**src/rtl/mem_ctrl.sv**
```systemverilog
// Memory access controller between the CPU datapath and a synchronous single-port RAM.
// Optional write read-back verification is enabled by defining MEM_VERIFY_EN.
module mem_ctrl #(
  parameter int data_width = 4,
  parameter int addr_width = 4,
  parameter int mem_depth  = addr_width * addr_width
) (
  input  logic                  clk,
  input  logic                  rst_n,
  input  logic                  req,
  input  logic                  we,
  input  logic [addr_width-1:0] addr,
  input  logic [data_width-1:0] wdata,
  output logic                  ready,
  output logic [data_width-1:0] rdata,
  output logic                  rvalid,
  output logic                  done,
  output logic                  bad_addr,
  output logic                  vfy_err,
  output logic                  ram_rw,
  output logic [addr_width-1:0] ram_addr,
  output logic [data_width-1:0] ram_datain,
  input  logic [data_width-1:0] ram_dataout
);

`ifdef MEM_VERIFY_EN
  typedef enum logic [2:0] {
    IDLE    = 3'd0,
    ACCESS  = 3'd1,
    CAPTURE = 3'd2,
    VFY_RD  = 3'd3,
    VFY_CMP = 3'd4
  } state_t;
`else
  typedef enum logic [1:0] {
    IDLE    = 2'd0,
    ACCESS  = 2'd1,
    CAPTURE = 2'd2
  } state_t;
`endif

  localparam logic [31:0] DEPTH_C = 32'(mem_depth);

  state_t                  state_r;
  state_t                  state_nxt_s;
  logic                    addr_ok_s;
  logic [data_width-1:0]   rdata_nxt_s;
  logic                    rvalid_nxt_s;
  logic                    done_nxt_s;
  logic                    bad_addr_nxt_s;
  logic                    vfy_err_nxt_s;
  logic                    ram_rw_nxt_s;
  logic [addr_width-1:0]   ram_addr_nxt_s;
  logic [data_width-1:0]   ram_datain_nxt_s;

  assign addr_ok_s = (32'(addr) < DEPTH_C);
  assign ready     = (state_r == IDLE);

  // Next-state and next-output decode; ram_rw doubles as the latched request direction.
  always_comb begin
    state_nxt_s      = state_r;
    rdata_nxt_s      = rdata;
    rvalid_nxt_s     = 1'b0;
    done_nxt_s       = 1'b0;
    bad_addr_nxt_s   = 1'b0;
`ifdef MEM_VERIFY_EN
    vfy_err_nxt_s    = vfy_err;
`else
    vfy_err_nxt_s    = 1'b0;
`endif
    ram_rw_nxt_s     = ram_rw;
    ram_addr_nxt_s   = ram_addr;
    ram_datain_nxt_s = ram_datain;

    case (state_r)
      IDLE: begin
        ram_rw_nxt_s = 1'b0;
        if (req && addr_ok_s) begin
          ram_rw_nxt_s     = we;
          ram_addr_nxt_s   = addr;
          ram_datain_nxt_s = wdata;
          state_nxt_s      = ACCESS;
        end else if (req) begin
          // Out-of-range request: reject without touching the RAM pins.
          bad_addr_nxt_s = 1'b1;
          state_nxt_s    = IDLE;
        end else begin
          state_nxt_s = IDLE;
        end
      end

      ACCESS: begin
        ram_rw_nxt_s = 1'b0;
        if (ram_rw) begin
`ifdef MEM_VERIFY_EN
          state_nxt_s = VFY_RD;
`else
          done_nxt_s  = 1'b1;
          state_nxt_s = IDLE;
`endif
        end else begin
          state_nxt_s = CAPTURE;
        end
      end

      CAPTURE: begin
        ram_rw_nxt_s = 1'b0;
        rdata_nxt_s  = ram_dataout;
        rvalid_nxt_s = 1'b1;
        state_nxt_s  = IDLE;
      end

`ifdef MEM_VERIFY_EN
      VFY_RD: begin
        ram_rw_nxt_s = 1'b0;
        state_nxt_s  = VFY_CMP;
      end

      VFY_CMP: begin
        ram_rw_nxt_s = 1'b0;
        // ram_datain still holds the written word, so it is the reference.
        if (ram_dataout != ram_datain) begin
          vfy_err_nxt_s = 1'b1;
        end else begin
          vfy_err_nxt_s = vfy_err;
        end
        done_nxt_s  = 1'b1;
        state_nxt_s = IDLE;
      end
`endif

      default: begin
        ram_rw_nxt_s = 1'b0;
        state_nxt_s  = IDLE;
      end
    endcase
  end

  // State and registered outputs with synchronous active-low reset.
  always_ff @(posedge clk) begin
    if (!rst_n) begin
      state_r    <= IDLE;
      rdata      <= {data_width{1'b0}};
      rvalid     <= 1'b0;
      done       <= 1'b0;
      bad_addr   <= 1'b0;
      vfy_err    <= 1'b0;
      ram_rw     <= 1'b0;
      ram_addr   <= {addr_width{1'b0}};
      ram_datain <= {data_width{1'b0}};
    end else begin
      state_r    <= state_nxt_s;
      rdata      <= rdata_nxt_s;
      rvalid     <= rvalid_nxt_s;
      done       <= done_nxt_s;
      bad_addr   <= bad_addr_nxt_s;
      vfy_err    <= vfy_err_nxt_s;
      ram_rw     <= ram_rw_nxt_s;
      ram_addr   <= ram_addr_nxt_s;
      ram_datain <= ram_datain_nxt_s;
    end
  end

endmodule

```
**config.mk**
```make
export PLATFORM = asap7
export DESIGN_NAME = mem_ctrl
export DESIGN_NICKNAME = d
export VERILOG_FILES = /design/src/rtl/mem_ctrl.sv
export SDC_FILE = /design/constraint.sdc
export NUM_CORES = 1
export LEC_CHECK = 0
export ABC_CLOCK_PERIOD_IN_PS = 250
export CAP_MARGIN = 5
export CORE_MARGIN = 1
export CORE_UTILIZATION = 55
export CORNER = TC
export CTS_BUF_LIST = BUFx8_ASAP7_75t_R
export DETAILED_ROUTE_END_ITERATION = 6
export DONT_BUFFER_PORTS = 1
export GPL_ROUTABILITY_DRIVEN = 0
export PLACE_DENSITY = 0.79
export SLEW_MARGIN = 10
export SYNTH_ARGS = -nofsm -noshare
export SYNTH_HDL_FRONTEND = slang
export SYNTH_SLANG_ARGS = --single-unit
export TNS_END_PERCENT = 30
```
**constraint.sdc**
```tcl
# times in ps, capacitances in fF
create_clock -name clk -period 250 [get_ports clk]
set_clock_uncertainty 10 [all_clocks]
set_input_delay 37.5 -clock clk [delete_from_list [all_inputs] [get_ports clk]]
set_output_delay 37.5 -clock clk [all_outputs]
set_load 1 [all_outputs]
```
==> impl_metrics.py, run 1 <==
metrics = {
    "critical_path": {
        "critPathKind": "flop to output pin",
        "end_kind": "output pin",
        "crit_arrival_ps": 170,
        "reg2reg_slack_ps": 46,
        "required_ps": 203,
        "start_kind": "flop",
        "path_buf_inv": 0,
        "critPathSlowestCell": "DFFHQNx1",
        "path_delay_family": "flip-flops",
        "path_cells": "AND2x2",
        "crit_fanout": 10,
        "slowest_delay_ps": 84,
    },
    "cells_and_area": {
        "drive_above_1_share_pct": 41.6,
        "area_delta_synth_final_pct": 12.0,
        "finish.utilization_pct": 65.2,
        "finalNetCount": 94,
        "diodes": 0,
    },
    "global_routing": {
        "first_global_vias": 573,
        "grt_overflow_total": 0,
        "globalRouteTotalUtil_pct": 5.12,
        "grt_pass1_wl_um": 235,
        "grt_max_degree": 16,
    },
    "power_and_ir_drop": {
        "power.density_mw_per_mm2": 15700,
        "leakage_uw": 0.00918,
        "ir_worst_vdd_uv": 5300,
    },
    "floorplanning": {
        "rows": 15,
        "die_w_um": 6.25,
        "ios": 34,
        "dieHeight_um": 6.25,
        "coreArea_um2": 17.1,
        "start_util_pct": 58.2,
        "die_area_um2": 39.0,
    },
    "yosys": {
        "synth-xor-area-share_pct": 0,
        "synth_simple_gate_area_share_pct": 23.1,
        "synth_area_um2": 9.93,
        "yosysMostFrequentCell": "DFFHQNx1",
        "synth_ff_type": "DFFHQNx1",
        "synth_compound_area_share_pct": 13.8,
        "synth_commonest_cells": "DFFHQNx1, INVx1, OA211x2",
        "postSynthCellCount": 74,
        "synth-seq-cells": 17,
        "synthTopCellsByArea": "DFFHQNx1, OA211x2, INVx1",
        "ys_types": 16,
        "synth.avg_cell_area_um2": 0.134,
        "synth_comb_area_leader": "simple AND/OR/NAND/NOR gates",
        "yosys.area.top_type_share_pct": 49.9,
        "synth_warnings": 1,
        "yosysSeqAreaShare_pct": 49.9,
        "synth-adder-area-share_pct": 0,
        "synth_area_leader_cell": "DFFHQNx1",
        "synthArstFlopShare_pct": 0,
    },
    "routing": {
        "viasPerCell": 5.52,
        "drt-pass1-iter-count": 2,
        "drtIter0Drc": 6,
        "vias": 591,
        "antenna_left": 0,
        "wl_per_cell_um": 1.43,
        "drt-total-wl_um": 153,
        "drcViolationCount": 0,
    },
    "clocking": {
        "clk_pin_slew_worst_paths_ps": 14,
        "cts_resized": 0,
        "clockBufferDepth": 2,
        "cts_hold_buf": 3,
        "cts_setup_buffers": 0,
        "cts_buffers": 3,
        "htreeDepth": 1,
        "clk_latency_ps": 43,
        "cts_tree": "done",
        "cts.sinks": 17,
        "cts_root_buffer": "BUFx8",
    },
    "timing": {
        "worst_slew_pin_slew_ps": 89.8,
        "hold_viol": 0,
        "finalSetupViolCount": 0,
        "slew_viol_final": 0,
        "fmax_mhz": 4610,
        "fin_crit_ps": 217,
        "rsz0062_at_grt": "no",
        "finalCritPeriodShare_pct": 86.8,
        "maxSlewHeadroom_pct": 71.9,
        "fin_tns_setup_ps": 0,
    },
    "placed_design": {
        "dp_hpwl_um": 120,
        "portBuffers": 0,
    },
    "status": {
        "status": "complete, no violations",
    },
    "flow_run": {
        "maxCapViolations": 0,
    },
    "worst_hold_path": {
        "hold_class": "primary input to flop",
    },
}
==> power breakdown <==
group,internal [uW],total (uW),switching (uW)
clock,41.5,66.4,24.9
sequential,87.3,89.9,2.61
combinational,9.60,17.8,8.21
==> metal layers <==
| metal | GRT usage, % | vias to the layer above | wire length (um) |
|---|---|---|---|
| M7 | 0 | - | 0 |
| M6 | 0 | 0 | 0 |
| M5 | 3.56 | 0 | 19 |
| M4 | 3.71 | 20 | 22 |
| M3 | 9.22 | 52 | 59 |
| M2 | 9.10 | 282 | 51 |
| M1 | - | 237 | - |
==> registers in the layout, summed over array words and instances (netlist names) <==
register and count:
ram_datain 4, state_r 2, rvalid 1, ram_addr 4, ram_rw 1, rdata 4, done 1
==> path summary, 6_finish.rpt <==
path,depth (start not counted),startpoint,end
min reg2reg,1,ram_rw,state_r[1]
max reg2reg,3,state_r[1],ram_rw
min,2,rst_n,ram_datain[0]
max,1,state_r[1],ready
==> placed cells by master (no fill, tap or decap) <==
cell       n
AO21x1     1
AND3x4     1
OR3x1      4
OA211x2   11
AND3x1     2
INVx2      1
AND4x1     2
TIELOx1    2
AND3x2     1
AND2x2     4
INVx1     17
BUFx8      3
NAND3x2    1
BUFx2      3
OR2x2      7
DFFHQNx1  17
==> cells by family after synthesis <==
kind of cell           Yosys count
AO/OA/AOI/OAI                   12
buffers and inverters           22
flip-flops                      17
other                            1
AND/OR/NAND/NOR                 22
==> through the flow <==
stage	setup slack, ps	power (uW)	instances	instance area, um2	hold WS [ps]
final	33.0	174	107	11.1	1.56
after global routing	28.7	178	107	11.1	0.537
after CTS	32.5	175	107	11.1	0.767
after detailed placement	45.5	109	100	10.3	31.3
after global placement	47.6	109	100	10.3	31.2
after floorplan	62.7	110	75	9.97	31.1
==> final cells by class <==
cell class,count,area [um2]
clock buffer,3,0.525
timing repair buffer,3,0.219
multi-input combinational,34,3.66
inverter,17,0.758
tap,30,0.875
clock inverter,1,0.0437
tie,2,0.0875
fill,97,5.93
sequential,17,4.96
(Power assumes the default switching activity.)
==> inputs of run 2 (changes only) <==
--- a/config.mk
+++ b/config.mk
@@ -15,6 +15,7 @@
 export DONT_BUFFER_PORTS = 1
 export GPL_ROUTABILITY_DRIVEN = 0
 export PLACE_DENSITY = 0.79
+export REMOVE_ABC_BUFFERS = 1
 export SLEW_MARGIN = 10
 export SYNTH_ARGS = -nofsm -noshare
 export SYNTH_HDL_FRONTEND = slang
==> run 2 against run 1 <==
  * Non-clock buffer count increased by 1
  * Critical path depth unchanged
  * Sequential share of layout area decreased by 0.29 points
  * Critical path type unchanged
==> impl_metrics.py, run 2 (synthesis gave the netlist of run 1 again) <==
metrics = {
    "global_routing": {
        "grt_pass1_wl_um": 233,
        "grt_overflow_total": 0,
        "globalRouteTotalUtil_pct": 5.10,
        "grt_max_degree": 16,
        "first_global_vias": 582,
    },
    "power_and_ir_drop": {
        "ir_worst_vdd_uv": 3970,
        "swShare_pct": 20.6,
        "switching_power_uw": 36.0,
        "combPwrFrac_pct": 10.3,
        "internal_power_uw": 139,
        "seqPwrFrac_pct": 51.5,
        "leakage_uw": 0.00925,
        "clkPwrFrac_pct": 38.2,
        "power.density_mw_per_mm2": 15600,
        "power_uw": 175,
    },
    "timing": {
        "maxSlewHeadroom_pct": 71.7,
        "rsz0062_at_grt": "no",
        "worst_slew_pin_slew_ps": 90.6,
        "hold_viol": 0,
        "finalCritPeriodShare_pct": 87.3,
        "finalSetupViolCount": 0,
        "fmax_mhz": 4580,
        "fin_tns_setup_ps": 0,
        "slew_viol_final": 0,
        "fin_crit_ps": 218,
    },
    "critical_path": {
        "path_delay_family": "flip-flops",
        "start_kind": "flop",
        "critPathSlowestCell": "DFFHQNx1",
        "slowest_delay_ps": 85,
        "path_cells": "AND2x2",
        "path_buf_inv": 0,
        "crit_fanout": 10,
        "critPathKind": "flop to output pin",
        "crit_arrival_ps": 171,
        "end_kind": "output pin",
        "path_depth": 1,
        "reg2reg_depth": 3,
        "required_ps": 203,
    },
    "placed_design": {
        "portBuffers": 0,
        "dp_hpwl_um": 120,
        "placed_area_um2": 10.3,
    },
    "routing": {
        "wl_per_cell_um": 1.44,
        "drtIter0Drc": 10,
        "vias": 599,
        "drt-pass1-iter-count": 2,
        "drt-total-wl_um": 155,
        "antenna_left": 0,
        "drcViolationCount": 0,
        "viasPerCell": 5.55,
    },
    "clocking": {
        "cts_tree": "done",
        "cts_buffers": 3,
        "clockBufferDepth": 2,
        "htreeDepth": 1,
        "cts.sinks": 17,
        "clk_latency_ps": 44,
        "cts_setup_buffers": 0,
        "cts_root_buffer": "BUFx8",
        "clk_pin_slew_worst_paths_ps": 14,
    },
    "cells_and_area": {
        "regArea_um2": 4.96,
        "reg_top3": "ram_addr: 4 flops, ram_datain: 4 flops, rdata: 4 flops",
        "drive_above_1_share_pct": 42.3,
        "diodes": 0,
        "multi_input_area_um2": 3.66,
        "final_area_um2": 11.2,
        "area_delta_synth_final_pct": 12.8,
        "finalNetCount": 95,
        "num-fill-cells": 107,
        "mostFrequentLayoutCells": "INVx1, DFFHQNx1, OA211x2",
    },
    "floorplanning": {
        "coreArea_um2": 17.1,
        "die_w_um": 6.25,
        "die_area_um2": 39.0,
        "dieHeight_um": 6.25,
        "start_util_pct": 58.2,
        "ios": 34,
        "rows": 15,
    },
    "worst_hold_path": {
        "min_path_cells": 1,
        "hold_class": "primary input to flop",
    },
    "flow_run": {
        "maxCapViolations": 0,
    },
    "status": {
        "status": "complete, no violations",
    },
}
==> run 2: cell count changes in the layout (fill, tap and decap cells not counted), sizes merged <==
cell  change
BUF       +1
==> run 2: per-stage QoR <==
step	hold WS [ps]	worst slack [ps]	std cells	util [%]
finish	4.65	31.6	108	65.6
CTS	1.32	32.2	107	65.2
global placement	31.3	48.8	100	60.6
detailed placement	31.5	45.8	100	60.6
floorplan	30.6	56.8	70	-
global route	3.17	27.8	108	65.6
==> run 2: layout make-up <==
type | count | area share [%]
inverter | 17 | 6.77
tie | 2 | 0.781
timing repair buffer | 4 | 2.60
multi-input combinational | 34 | 32.7
sequential | 17 | 44.3
tap | 30 | 7.81
clock inverter | 1 | 0.391
clock buffer | 3 | 4.69
==> run 2: path summary, 6_finish.rpt <==
path | startpoint | endpoint | slack [ps]
worst max-delay path | state_r[1] | ready | 32
worst min register to register | ram_rw | state_r[1] | 47
worst max register to register | state_r[1] | ram_rw | 45
worst min-delay path | rst_n | rdata[1] | 5
==> run 2: timing repair <==
| action | 4_1_cts | 5_1_grt |
|---|---|---|
| hold buffers | 3 | 1 |
| endpoints found under the hold margin | 5 | 2 |
| gates resized for setup | 0 | 0 |
==> run 2: power by group through the flow <==
stage / sequential, uW / clock (uW) / combinational [uW]
after floorplan: 92.0 / 0 / 15.5
after global placement: 92.2 / 0 / 16.8
after detailed placement: 92.3 / 0 / 16.9
after CTS: 90.1 / 66.8 / 17.9
after global routing: 90.2 / 68.8 / 19.1
final: 90.0 / 66.7 / 18.0
==> run 2: layer usage <==
layer	vias up	global-route usage [%]	routed length, um
M7	-	0	0
M6	0	0	0
M5	0	3.44	21
M4	25	4.29	26
M3	55	8.96	56
M2	280	8.87	51
M1	239	-	-
==> inputs of run 3 (changes only) <==
--- a/config.mk
+++ b/config.mk
@@ -14,6 +14,7 @@
 export DETAILED_ROUTE_END_ITERATION = 6
 export DONT_BUFFER_PORTS = 1
 export GPL_ROUTABILITY_DRIVEN = 0
+export GPL_TIMING_DRIVEN = 0
 export PLACE_DENSITY = 0.79
 export REMOVE_ABC_BUFFERS = 1
 export SLEW_MARGIN = 10
==> run 3 against run 2 <==
  * Sequential power about the same
  * Maximum frequency about the same
  * Routed wire length up 2.6%
  * Critical endpoint unchanged
  * Largest cell class unchanged
  * Largest power group unchanged
==> impl_metrics.py, run 3 (synthesis gave the netlist of run 1 again) <==
metrics = {
    "clocking": {
        "cts.sinks": 17,
        "htreeDepth": 1,
        "clk_latency_ps": 43,
        "cts_resized": 0,
        "clk_pin_slew_worst_paths_ps": 14,
        "cts_hold_buf": 3,
        "cts_setup_buffers": 0,
        "cts_root_buffer": "BUFx8",
        "cts_tree": "done",
        "cts_buffers": 3,
        "clockBufferDepth": 2,
    },
    "global_routing": {
        "first_global_vias": 630,
        "grt_overflow_total": 0,
        "grt_max_degree": 16,
        "grt_pass1_wl_um": 254,
        "globalRouteTotalUtil_pct": 5.67,
    },
    "routing": {
        "wl_m4_um": 24,
        "antenna_left": 0,
        "drt-total-wl_um": 159,
        "wl_m2_um": 48,
        "drtIter0Drc": 7,
        "viasPerCell": 5.61,
        "drcViolationCount": 0,
        "wl_per_cell_um": 1.49,
        "wl_m3_um": 61,
        "vias": 600,
        "drt-pass1-iter-count": 2,
    },
    "critical_path": {
        "crit_arrival_ps": 171,
        "critPathLaunch": "state_r[1]",
        "path_buf_inv": 0,
        "required_ps": 203,
        "critPathKind": "flop to output pin",
        "crit_fanout": 10,
        "reg2reg_slack_ps": 44,
        "path_cells": "AND2x2",
        "critPathSlowestCell": "DFFHQNx1",
        "path_delay_family": "flip-flops",
        "end_kind": "output pin",
        "reg2reg_depth": 3,
        "slowest_delay_ps": 85,
        "start_kind": "flop",
        "reg2reg_from": "state_r[1]",
        "regToRegEndpoint": "ram_rw",
    },
    "timing": {
        "fin_tns_setup_ps": 0,
        "slew_viol_final": 0,
        "finalCritPeriodShare_pct": 87.4,
        "setup_slack_ps": 31.5,
        "maxSlewHeadroom_pct": 71.5,
        "finalSetupViolCount": 0,
        "fmax_mhz": 4580,
        "hold_viol": 0,
        "fin_crit_ps": 219,
        "rsz0062_at_grt": "no",
        "worst_slew_pin_slew_ps": 91.3,
    },
    "cells_and_area": {
        "finalNetCount": 94,
        "reg_top3": "ram_addr: 4 flops, ram_datain: 4 flops, rdata: 4 flops",
        "diodes": 0,
        "drive_above_1_share_pct": 41.6,
        "area_delta_synth_final_pct": 12.0,
        "mostFrequentLayoutCells": "INVx1, DFFHQNx1, OA211x2",
    },
    "status": {
        "status": "complete, no violations",
    },
    "floorplanning": {
        "die_area_um2": 39.0,
        "coreArea_um2": 17.1,
        "ios": 34,
        "rows": 15,
        "die_w_um": 6.25,
        "start_util_pct": 58.2,
        "dieHeight_um": 6.25,
    },
    "worst_hold_path": {
        "min_path_cells": 2,
        "min_to": "ram_rw",
        "min-delay-start": "rst_n",
        "hold_class": "primary input to flop",
    },
    "placed_design": {
        "dpl_worst_slack_ps": 43.2,
        "dp_hpwl_um": 118,
        "portBuffers": 0,
    },
    "flow_run": {
        "maxCapViolations": 0,
    },
    "power_and_ir_drop": {
        "ir_worst_vdd_uv": 4930,
        "power.density_mw_per_mm2": 15700,
        "leakage_uw": 0.00918,
    },
}
-- run 3: layout make-up --
cell class	count	area [um2]
tie cells	2	0.0875
flip-flops and latches	17	4.96
well taps	30	0.875
repair buffers	3	0.219
clock buffers	3	0.525
clock inverters	1	0.0437
fillers	99	5.93
inverters	17	0.758
multi-input cells	34	3.66
-- run 3: per-stage QoR --
stage	instances	power (uW)	hold WS, ps	utilization [%]	cell area [um2]
floorplan	70	108	30.6	-	9.46
global placement	100	109	31.4	60.6	10.3
detailed placement	100	109	31.4	60.6	10.3
CTS	107	175	1.09	65.2	11.1
global route	107	179	0.806	65.2	11.1
finish	107	175	1.53	65.2	11.1
-- run 3: metal layers --
layer,up-vias,track usage [%],share of wire (%)
M1,237,-,-
M2,276,10.4,30
M3,61,9.66,38
M4,26,3.24,15
M5,0,5.23,15
M6,0,0,0
M7,-,0,0
-- run 3: worst max path at each step --
| stage | depth (start not counted) | slack (ps) | endpoint |
|---|---|---|---|
| 6_report | 1 | 31 | ready |
| 5_1_grt | 1 | 25 | ready |
| 4_1_cts | 1 | 31 | ready |
| 3_5_place_dp | 3 | 43 | ram_addr[0] |
| 3_3_place_gp | 3 | 45 | ram_addr[2] |
| 2_1_floorplan | 3 | 57 | ram_addr[0] |
-- run 3: report_power, final --
part	internal (uW)	switching, uW
registers	87.3	2.64
clock network	41.5	25.4
logic	9.60	8.18
